--- config.mk ---
export PLATFORM = ihp-sg13g2
export DESIGN_NAME = wavelet_rec_stage
export DESIGN_NICKNAME = d
export VERILOG_FILES = /design/src/rtl/wavelet_pkg.sv /design/src/rtl/wavelet_rec_mac.sv /design/src/rtl/wavelet_rec_stage.sv
export SDC_FILE = /design/constraint.sdc
export NUM_CORES = 1
export LEC_CHECK = 0
export BUFFER_PORTS_ARGS = -buffer_cell sg13g2_buf_2
export CAP_MARGIN = 30
export CELL_PAD_IN_SITES_DETAIL_PLACEMENT = 2
export CELL_PAD_IN_SITES_GLOBAL_PLACEMENT = 2
export CORE_UTILIZATION = 10
export DETAILED_ROUTE_END_ITERATION = 12
export MAX_ROUTING_LAYER = Metal4
export PLACE_DENSITY_LB_ADDON = 0.2
export RECOVER_POWER = 50
export SLEW_MARGIN = 10
export SYNTH_ARGS = -nofsm -noshare
export SYNTH_HDL_FRONTEND = slang
export SYNTH_SLANG_ARGS = --single-unit
--- constraint.sdc ---
create_clock -name clk -period 0.98 [get_ports clk]
set_clock_uncertainty 0.2 [all_clocks]
set_input_delay 0.147 -clock clk [delete_from_list [all_inputs] [get_ports clk]]
set_output_delay 0.147 -clock clk [all_outputs]
set_load 0.02 [all_outputs]
--- src/rtl/wavelet_pkg.sv ---
// Shared defaults, sym4 synthesis taps and small helpers for the wavelet
// reconstruction stages.
package wavelet_pkg;

  localparam int DATA_W_DEF    = 48;
  localparam int COEF_W_DEF    = 25;
  localparam int COEF_FRAC_DEF = 23;
  localparam int SYM4_NTAPS    = 8;

  // sym4 synthesis taps in Q1.23, tap i at bits [i*25 +: 25] (tap 7 listed first)
  localparam logic [SYM4_NTAPS*COEF_W_DEF-1:0] SYM4_REC_LO = {
    -25'sd635569,  -25'sd248601,  25'sd4174328, 25'sd6742249,
     25'sd2498612, -25'sd832314, -25'sd105730,  25'sd270306
  };
  localparam logic [SYM4_NTAPS*COEF_W_DEF-1:0] SYM4_REC_HI = {
    -25'sd270306,  -25'sd105730,  25'sd832314,  25'sd2498612,
    -25'sd6742249,  25'sd4174328, 25'sd248601, -25'sd635569
  };

  // Accumulator wide enough that the full sum of products never overflows.
  function automatic int acc_width(input int dw, input int cw, input int ntaps);
    return dw + cw + $clog2(ntaps) + 1;
  endfunction

  // Half-LSB offset added before the right shift (round half up).
  function automatic longint rnd_const(input int frac);
    return (frac > 0) ? (64'sd1 <<< (frac - 1)) : 64'sd0;
  endfunction

endpackage

--- src/rtl/wavelet_rec_mac.sv ---
// One polyphase branch of the synthesis filter: NTAPS/2 low-pass plus
// NTAPS/2 high-pass products, registered, then summed and registered again.
// PHASE selects taps 2j (even output) or 2j+1 (odd output).
module wavelet_rec_mac
  import wavelet_pkg::*;
#(
  parameter int DATA_W = DATA_W_DEF,
  parameter int COEF_W = COEF_W_DEF,
  parameter int NTAPS  = 8,
  parameter int PHASE  = 0,
  parameter int ACC_W  = acc_width(DATA_W, COEF_W, NTAPS),
  parameter logic [NTAPS*COEF_W-1:0] REC_LO = '0,
  parameter logic [NTAPS*COEF_W-1:0] REC_HI = '0
) (
  input  logic                            clk,
  input  logic                            rst_n,
  input  logic                            clr,
  input  logic [NTAPS/2-1:0][DATA_W-1:0]  a_hist,
  input  logic [NTAPS/2-1:0][DATA_W-1:0]  d_hist,
  output logic signed [ACC_W-1:0]         sum
);

  localparam int N  = NTAPS / 2;
  localparam int PW = DATA_W + COEF_W;

  logic signed [PW-1:0]    prod_a [N];
  logic signed [PW-1:0]    prod_d [N];
  logic signed [ACC_W-1:0] acc;

  // product stage: full-precision signed products of history and taps
  always_ff @(posedge clk or negedge rst_n) begin
    if (!rst_n) begin
      for (int j = 0; j < N; j++) begin
        prod_a[j] <= '0;
        prod_d[j] <= '0;
      end
    end else if (clr) begin
      for (int j = 0; j < N; j++) begin
        prod_a[j] <= '0;
        prod_d[j] <= '0;
      end
    end else begin
      for (int j = 0; j < N; j++) begin
        prod_a[j] <= PW'($signed(a_hist[j])) *
                     PW'($signed(REC_LO[(2*j+PHASE)*COEF_W +: COEF_W]));
        prod_d[j] <= PW'($signed(d_hist[j])) *
                     PW'($signed(REC_HI[(2*j+PHASE)*COEF_W +: COEF_W]));
      end
    end
  end

  // adder tree over all products, sign-extended to the accumulator width
  always_comb begin
    acc = '0;
    for (int j = 0; j < N; j++)
      acc = acc + ACC_W'(prod_a[j]) + ACC_W'(prod_d[j]);
  end

  // sum stage register
  always_ff @(posedge clk or negedge rst_n) begin
    if (!rst_n)   sum <= '0;
    else if (clr) sum <= '0;
    else          sum <= acc;
  end

endmodule

--- src/rtl/wavelet_rec_stage.sv ---
// One-level inverse wavelet synthesis stage: accepts (a, d) pairs at up to
// one per two cycles and emits two reconstructed samples (even, then odd).
// Optional macro WAVELET_REC_SAT_EN: saturate instead of wrap on narrowing
// and expose a sat_flag output that pulses with a clipped sample.
module wavelet_rec_stage
  import wavelet_pkg::*;
#(
  parameter int DATA_W    = DATA_W_DEF,
  parameter int COEF_W    = COEF_W_DEF,
  parameter int COEF_FRAC = COEF_FRAC_DEF,
  parameter int NTAPS     = 8,
  parameter logic [NTAPS*COEF_W-1:0] REC_LO = '0,
  parameter logic [NTAPS*COEF_W-1:0] REC_HI = '0,
  parameter int WARMUP    = 3
) (
  input  logic                     clk,
  input  logic                     rst_n,
  input  logic                     flush,
  input  logic                     din_valid,
  output logic                     din_ready,
  input  logic signed [DATA_W-1:0] a_in,
  input  logic signed [DATA_W-1:0] d_in,
  output logic                     dout_valid,
  output logic signed [DATA_W-1:0] dout,
  output logic                     overrun
`ifdef WAVELET_REC_SAT_EN
  ,
  output logic                     sat_flag
`endif
);

  localparam int N      = NTAPS / 2;
  localparam int ACC_W  = acc_width(DATA_W, COEF_W, NTAPS);
  localparam int WCW    = $clog2(WARMUP + 2);
  localparam int STAGES = 3;
  localparam logic signed [ACC_W-1:0] RND = ACC_W'(rnd_const(COEF_FRAC));

  logic                          accept;
  logic                          vld_in;
  logic [STAGES:1]               vld_pipe;
  logic [WCW-1:0]                warm_left;
  logic [N-1:0][DATA_W-1:0]      a_hist;
  logic [N-1:0][DATA_W-1:0]      d_hist;
  logic signed [ACC_W-1:0]       sum_e;
  logic signed [ACC_W-1:0]       sum_o;
  logic signed [DATA_W-1:0]      y_e;
  logic signed [DATA_W-1:0]      y_o;
  logic signed [DATA_W-1:0]      odd_q;
  logic                          odd_pend;

  // a pair offered alongside flush is discarded, never accepted
  assign accept = din_valid && din_ready && !flush;
  // pairs still inside the warm-up window carry no output tag
  assign vld_in = accept && (warm_left == '0);

  // handshake: one idle cycle after every acceptance
  always_ff @(posedge clk or negedge rst_n) begin
    if (!rst_n)     din_ready <= 1'b1;
    else if (flush) din_ready <= 1'b1;
    else            din_ready <= !accept;
  end

  // sticky overrun on a pair offered while not ready (flush cycle excluded)
  always_ff @(posedge clk or negedge rst_n) begin
    if (!rst_n)                                 overrun <= 1'b0;
    else if (din_valid && !din_ready && !flush) overrun <= 1'b1;
  end

  // coefficient history, newest pair in entry 0
  always_ff @(posedge clk or negedge rst_n) begin
    if (!rst_n) begin
      a_hist <= '0;
      d_hist <= '0;
    end else if (flush) begin
      a_hist <= '0;
      d_hist <= '0;
    end else if (accept) begin
      for (int j = N - 1; j > 0; j--) begin
        a_hist[j] <= a_hist[j-1];
        d_hist[j] <= d_hist[j-1];
      end
      a_hist[0] <= a_in;
      d_hist[0] <= d_in;
    end
  end

  // warm-up countdown of suppressed pairs
  always_ff @(posedge clk or negedge rst_n) begin
    if (!rst_n)                           warm_left <= WCW'(WARMUP);
    else if (flush)                       warm_left <= WCW'(WARMUP);
    else if (accept && warm_left != '0)   warm_left <= warm_left - 1'b1;
  end

  // valid tags track history -> products -> sums
  always_ff @(posedge clk or negedge rst_n) begin
    if (!rst_n)     vld_pipe <= '0;
    else if (flush) vld_pipe <= '0;
    else            vld_pipe <= {vld_pipe[STAGES-1:1], vld_in};
  end

  wavelet_rec_mac #(
    .DATA_W(DATA_W), .COEF_W(COEF_W), .NTAPS(NTAPS), .PHASE(0),
    .ACC_W(ACC_W), .REC_LO(REC_LO), .REC_HI(REC_HI)
  ) u_even (
    .clk(clk), .rst_n(rst_n), .clr(flush),
    .a_hist(a_hist), .d_hist(d_hist), .sum(sum_e)
  );

  wavelet_rec_mac #(
    .DATA_W(DATA_W), .COEF_W(COEF_W), .NTAPS(NTAPS), .PHASE(1),
    .ACC_W(ACC_W), .REC_LO(REC_LO), .REC_HI(REC_HI)
  ) u_odd (
    .clk(clk), .rst_n(rst_n), .clr(flush),
    .a_hist(a_hist), .d_hist(d_hist), .sum(sum_o)
  );

`ifdef WAVELET_REC_SAT_EN
  localparam logic signed [DATA_W-1:0] SAT_MAX = {1'b0, {(DATA_W-1){1'b1}}};
  localparam logic signed [DATA_W-1:0] SAT_MIN = {1'b1, {(DATA_W-1){1'b0}}};

  logic signed [ACC_W-1:0] full_e;
  logic signed [ACC_W-1:0] full_o;
  logic                    clip_e;
  logic                    clip_o;
  logic                    clip_o_q;

  assign full_e = (sum_e + RND) >>> COEF_FRAC;
  assign full_o = (sum_o + RND) >>> COEF_FRAC;
  // in range only when every bit above the DATA_W sign bit matches it
  assign clip_e = !((&full_e[ACC_W-1:DATA_W-1]) || !(|full_e[ACC_W-1:DATA_W-1]));
  assign clip_o = !((&full_o[ACC_W-1:DATA_W-1]) || !(|full_o[ACC_W-1:DATA_W-1]));
  assign y_e = clip_e ? (full_e[ACC_W-1] ? SAT_MIN : SAT_MAX) : full_e[DATA_W-1:0];
  assign y_o = clip_o ? (full_o[ACC_W-1] ? SAT_MIN : SAT_MAX) : full_o[DATA_W-1:0];

  // clip indication follows the sample it belongs to
  always_ff @(posedge clk or negedge rst_n) begin
    if (!rst_n) begin
      sat_flag <= 1'b0;
      clip_o_q <= 1'b0;
    end else if (flush) begin
      sat_flag <= 1'b0;
      clip_o_q <= 1'b0;
    end else if (vld_pipe[STAGES]) begin
      sat_flag <= clip_e;
      clip_o_q <= clip_o;
    end else if (odd_pend) begin
      sat_flag <= clip_o_q;
    end else begin
      sat_flag <= 1'b0;
    end
  end
`else
  // two's-complement wrap: keep only the low DATA_W bits
  assign y_e = DATA_W'((sum_e + RND) >>> COEF_FRAC);
  assign y_o = DATA_W'((sum_o + RND) >>> COEF_FRAC);
`endif

  // output serializer: even sample first, odd sample the following cycle
  always_ff @(posedge clk or negedge rst_n) begin
    if (!rst_n) begin
      dout       <= '0;
      dout_valid <= 1'b0;
      odd_q      <= '0;
      odd_pend   <= 1'b0;
    end else if (flush) begin
      dout_valid <= 1'b0;
      odd_q      <= '0;
      odd_pend   <= 1'b0;
    end else if (vld_pipe[STAGES]) begin
      dout       <= y_e;
      odd_q      <= y_o;
      dout_valid <= 1'b1;
      odd_pend   <= 1'b1;
    end else if (odd_pend) begin
      dout       <= odd_q;
      dout_valid <= 1'b1;
      odd_pend   <= 1'b0;
    end else begin
      dout_valid <= 1'b0;
    end
  end

endmodule

==> summary.txt, run 1 <==
Floorplan
  • N_taps: 0
  • Die outline height: 138 um
  • Std-Cell Core Area: 10000 um^2
  • Placement Rows: 26
  • Total Die Area: 18900 um^2
  • Number of top-level design ports: 151
  • DIE WIDTH: 138 um
  • Initial Util: 10.5%

Clock network
  • Clock Sink Count: 10
  • Maximum root-to-sink buffer count: 2
  • Clock Root Buffer: buf_4
  • Hold-fix buffer count after cts: 1
  • Clock edge transition at the registers on the reported setup and hold paths: 0.04 ns
  • CTS Buf Count: 3
  • CTS tree: built
  • Clock latency on the worst-skew pair: 0.17 ns
  • H-tree Lvls: 1
  • Post-CTS Setup Bufs: 0

Worst setup path
  • Worst setup path category: input port to flop
  • CP Launch Type: input port
  • Flop-to-flop setup slack: 0.09 ns
  • Delay of the slowest cell on the worst path: 0.39 ns
  • Required time at the worst-slack endpoint: 0.83 ns
  • R2R cell count: 3
  • Startpoint of the worst register-to-register path: din_ready
  • R2r endpoint: warm_left[1]
  • Kind of capture point of the worst setup path: flop
  • Critical path fanouts, max: 3
  • Cell chain of the critical path: buf_2, nand2b_2, dlygate4sd3_1, nor2_1
  • Slowest CP cell: dlygate4sd3_1
  • Critical path data arrival time: 0.75 ns

Logic synthesis
  • Synthesis warning total: 1
  • Part of the Yosys area used for sequential elements: 46.6%
  • Library cell with the largest summed area after synthesis: dfrbpq_1
  • Synth Instances: 83
  • Synthesized area: 1050 um^2
  • Yosys top cell area share: 46.6%
  • Unique cell type count in the Yosys netlist: 14
  • Mean instance size in the synthesized netlist: 12.7 um^2
  • Flip-flop and latch count after synthesis: 10
  • Cells taking the most area after synthesis: dfrbpq_1 47%, buf_1 33%, nor2b_1 5.2%, nor2_1 2.8%, nor3_1 2.6%

Timing
  • Final clock period utilization by the worst path: 92.5%
  • Post-layout minimum cycle time: 0.906 ns
  • Worst-case headroom to the max-slew limit: 90.7%
  • Final Hold Viols: 2
  • Setup repair after global routing missed its margin: no
  • # setup viols final: 0
  • Actual slew at the worst max-slew pin: 0.232 ns
  • Number of max-fanout violations in the final report: 0
  • Highest clock rate: 1100 MHz
  • Total Negative Setup Slacks: 0 ns
  • Max-slew violation count: 0
  • Hold WS: -0.0221 ns
  • Slack of the critical path: 0.0737 ns

Routing
  • Antenna-violating nets left: 0
  • Per-cell via count in the routed design: 3.62
  • Total detailed-routing wirelength: 2390 um
  • Pre-antenna DRT Iters: 4
  • Routed length on Metal4: 22 um
  • Amount of wire on Metal3 after detailed routing: 1070 um
  • Count of unresolved DRC violations after routing: 0
  • Total routed wire length on the Metal2 layer: 1300 um
  • Violation count after the first detailed-route iteration: 6
  • Count of vias placed by the detailed router: 340
  • Routed length per instance: 25.4 um

Final layout
  • Final std cells w/o fill: 94
  • Final instance area: 1180 um^2
  • Most common cell after layout, fill and taps aside: tielo
  • Number of nets at the end of the flow: 196
  • Ratio of cells with drive above 1 in the final layout: 11.7%
  • Most frequent cells in the layout: 48 x tielo, 9 x dfrbpq_1, 6 x nor2b_1, 5 x buf_2
  • Layout area overhead: 12.1%
  • Antenna diode count: 0
  • Final core utilization: 11.7%
  • Filler instances: 794

Global route
  • Antenna violations before repair: 0
  • Number of global-route vias before repair: 403
  • Remaining global-route overflow: 0
  • All-Layer GR Usage: 2.38%
  • Pin count of the biggest net entering global routing: 9
  • Global-route wire length before repair: 3430 um

Power
  • Power Dens Cells: 740 nW/um^2
  • Pleak: 546 nW
  • Worst IR Drop VDD: 1.91 mV

Place
  • Post-place setup slack: 0.0955 ns
  • Total cell area at the placement stage: 1120 um^2
  • DP Cell Count: 91
  • Detailed Place HPWL: 2140 um
  • Gpl congestion: 0.612
  • IO buf count: 6

Worst hold path
  • Worst hold-check path type: input port to flop
  • Hold path depth: 3
  • Sink of the worst hold path: vld_pipe[1]
  • Origin of the worst min-delay path: din_valid

Outcome
  • Violated checks: hold timing
  • Result of the run: finished, violations left

Flow run
  • Max capacitance violation total: 0
## worst max-delay path by stage
stage / slack, ns / to / cells after the start / start
floorplan: 0.17 / warm_left[1] / 3 / din_ready
global route: 0.03 / din_ready / 4 / flush
global placement: 0.1 / warm_left[1] / 4 / din_valid
detailed placement: 0.1 / warm_left[1] / 4 / din_valid
CTS: 0.05 / din_ready / 2 / din_ready
finish: 0.07 / din_ready / 4 / flush
## critical path, delay by kind of cell
kind / cells / cell delay [ns]
buf+inv: 2 / 0.45
simple gates: 2 / 0.16
## where the power goes
| group | switching [W] | internal, W |
|---|---|---|
| clock | 0.0000842 | 0.000112 |
| sequential | 0.00000511 | 0.000556 |
| combinational | 0.0000997 | 0.0000154 |
## final cells by class
type | instances | area [um^2] | area share (%)
clock buffers | 3 | 43.5 | 3.69
inverters | 4 | 21.8 | 1.85
multi-input cells | 20 | 191 | 16.2
flip-flops and latches | 10 | 492 | 41.7
tie cells | 48 | 348 | 29.5
repair buffers | 9 | 83.5 | 7.08
## cell families after synthesis
kind of cell | share of synthesized area [%]
AOI/OAI and AO/OA | 1.72
buffers and inverters | 35.2
DFF | 46.6
other | 0.690
and+or+nand+nor | 15.9
## cells in the mapped netlist
master     n
tielo      1
dfrbpq_1  10
nor4_1     1
nor2b_1    6
inv_1      4
nand2b_1   1
a21oi_1    1
buf_1     48
o21ai_1    1
nor3_1     3
nor3_2     1
nor2_1     4
nand3b_1   1
nand2_1    1
## timing repair
action / CTS / global route
hold endpoints to repair: 1 / 1
gates resized for setup: 0 / 2
endpoints found under the setup margin: 1 / 2
pin swaps: 0 / 0
## per-stage QoR
stage               hold slack [ns]  total power [W]
floorplan                 -0.000221         0.000687
global placement             0.0489         0.000669
detailed placement           0.0542         0.000671
CTS                          0.0149         0.000871
global route               -0.00216         0.000905
finish                      -0.0221         0.000873
## flip-flops by register name (all words and copies together), names as in the netlist
register and count:
din_ready 1, dout_valid 1, odd_pend 1, overrun 1, vld_pipe 3, warm_left 3
## per-layer routing
| metal | vias up | part of all wire [%] | track usage, % |
|---|---|---|---|
| Metal5 | - | 0 | - |
| Metal4 | 0 | 0.92 | 0 |
| Metal3 | 7 | 45 | 2.73 |
| Metal2 | 143 | 54 | 4.29 |
| Metal1 | 190 | - | - |
Note: power is estimated with default switching activity, not from simulation.
==> inputs of run 2 (changes only) <==
Settings changed: BUFFER_PORTS_ARGS -buffer_cell sg13g2_buf_2 to -buffer_cell sg13g2_buf_1.
==> run 2 against run 1 <==
The flow now finishes without violations. Flip-flop and latch count did not move. Final cell count rose by 1.1%. Setup slack improved by 0.021 ns. Hold slack better by 0.024 ns. Clock power is 3% higher. Non-clock buffer count is 1 higher. Combinational power barely moved. Critical path depth fell by 2. Total power rose by 0.19%. Utilization shrank 0.18 points. Clock-buffer cell count did not move. Critical path type is now flop to primary output. Largest cell class unchanged.
==> summary.txt, run 2 (synthesized netlist as in run 1, its figures left out) <==
Worst hold path
  • Origin of the worst min-delay path: din_valid
  • Sink of the worst hold path: vld_pipe[1]
  • Worst hold-check path type: input port to flop
  • Hold path depth: 3

Timing
  • # setup viols final: 0
  • Final clock period utilization by the worst path: 90.3%
  • Post-layout minimum cycle time: 0.885 ns
  • Actual slew at the worst max-slew pin: 0.166 ns
  • Total Negative Setup Slacks: 0 ns
  • Number of max-fanout violations in the final report: 0
  • Highest clock rate: 1130 MHz
  • Worst-case headroom to the max-slew limit: 93.4%
  • Final Hold Viols: 0
  • Max-slew violation count: 0
  • Setup repair after global routing missed its margin: no

Worst setup path
  • Worst setup path category: flop to primary output
  • Flop-to-flop setup slack: 0.10 ns
  • Required time at the worst-slack endpoint: 0.63 ns
  • R2R cell count: 4
  • R2r endpoint: warm_left[2]
  • Startpoint of the worst register-to-register path: din_ready
  • CP Launch Type: flop
  • Kind of capture point of the worst setup path: primary output
  • Critical path fanouts, max: 3
  • Critical path data arrival time: 0.54 ns

Power
  • Power Dens Cells: 753 nW/um^2
  • Pleak: 547 nW
  • Worst IR Drop VDD: 2.48 mV

Clock network
  • Hold-fix buffer count after cts: 0
  • Maximum root-to-sink buffer count: 2
  • Clock Sink Count: 10
  • Clock Root Buffer: buf_4
  • Clock edge transition at the registers on the reported setup and hold paths: 0.04 ns
  • H-tree Lvls: 1
  • CTS-repair resized insts: 0
  • CTS Buf Count: 3
  • Post-CTS Setup Bufs: 0
  • CTS tree: built
  • Clock latency on the worst-skew pair: 0.17 ns

Global route
  • Pin count of the biggest net entering global routing: 8
  • Antenna violations before repair: 0
  • All-Layer GR Usage: 2.34%
  • Remaining global-route overflow: 0
  • Number of global-route vias before repair: 424
  • Global-route wire length before repair: 3360 um

Floorplan
  • Initial Util: 10.5%
  • Total Die Area: 18900 um^2
  • Number of top-level design ports: 151
  • N_taps: 0
  • Placement Rows: 26
  • Die outline height: 138 um
  • DIE WIDTH: 138 um
  • Std-Cell Core Area: 10000 um^2

Final layout
  • Number of nets at the end of the flow: 197
  • Final core utilization: 11.6%
  • Ratio of cells with drive above 1 in the final layout: 4.21%
  • Most frequent cells in the layout: 48 x tielo, 10 x dfrbpq_1, 10 x buf_1, 6 x nor2b_1
  • Layout area overhead: 10.3%
  • Regs by FF count: vld_pipe x3, warm_left x3
  • Antenna diode count: 0
  • Most common cell after layout, fill and taps aside: tielo

Place
  • Gpl congestion: 0.612
  • Detailed Place HPWL: 2130 um
  • IO buf count: 6

Routing
  • Count of vias placed by the detailed router: 358
  • Violation count after the first detailed-route iteration: 5
  • Total detailed-routing wirelength: 2400 um
  • Antenna-violating nets left: 0
  • Count of unresolved DRC violations after routing: 0
  • Routed length per instance: 25.3 um
  • Pre-antenna DRT Iters: 2
  • Per-cell via count in the routed design: 3.77

Outcome
  • Result of the run: complete, no violations

Flow run
  • Max capacitance violation total: 0
-- run 2: changes by cell type in the layout (fill, tap and decap cells not counted) --
| cell | delta |
|---|---|
| dfrbpq_2 | -1 |
| dlygate4sd3_1 | -1 |
| nand2b_1 | +1 |
| nand2b_2 | -1 |
| buf_1 | +7 |
| buf_2 | -5 |
| dfrbpq_1 | +1 |
-- run 2: worst max path at each step --
stage,end,depth (start not counted),from
floorplan,warm_left[1],3,din_ready
global placement,warm_left[1],4,din_valid
detailed placement,warm_left[1],4,din_valid
CTS,din_ready,2,din_ready
global route,warm_left[2],4,din_ready
finish,din_ready,2,din_ready
-- run 2: power by group --
group          internal (W)  total [W]  switching [W]
registers          0.000555   0.000559     0.00000400
clock network      0.000112   0.000203      0.0000898
logic             0.0000126   0.000113       0.000101
total              0.000680   0.000875       0.000194
-- run 2: per-layer routing --
layer	GRT usage, %	routed length, um	vias to the layer above
Metal1	-	-	193
Metal2	4.02	1270	163
Metal3	2.84	1130	2
Metal4	0	1	0
Metal5	-	0	-
-- run 2: final cells by class --
type / instances / area, um^2
flip-flops and latches: 10 / 490
clock buffers: 3 / 43.5
fillers: 797 / 8890
repair buffers: 10 / 72.6
multi-input cells: 20 / 185
tie cells: 48 / 348
inverters: 4 / 21.8
-- run 2: worst max-delay path, stage by stage (launching register included) --
cell and delay, ns:
dfrbpq_1 0.19, inv_1 0.05, buf_1 0.13
-- run 2: stage by stage --
step           hold WS (ns)  power [W]  worst slack (ns)  instances  instance area (um^2)
2_1_floorplan     -0.000221   0.000687             0.168        130                  1390
3_3_place_gp         0.0551   0.000672            0.0568         92                  1130
3_5_place_dp         0.0578   0.000672            0.0670         92                  1130
4_1_cts             0.00388   0.000875            0.0784         95                  1180
5_1_grt              0.0314   0.000910            0.0310         95                  1160
6_report            0.00159   0.000875            0.0946         95                  1160
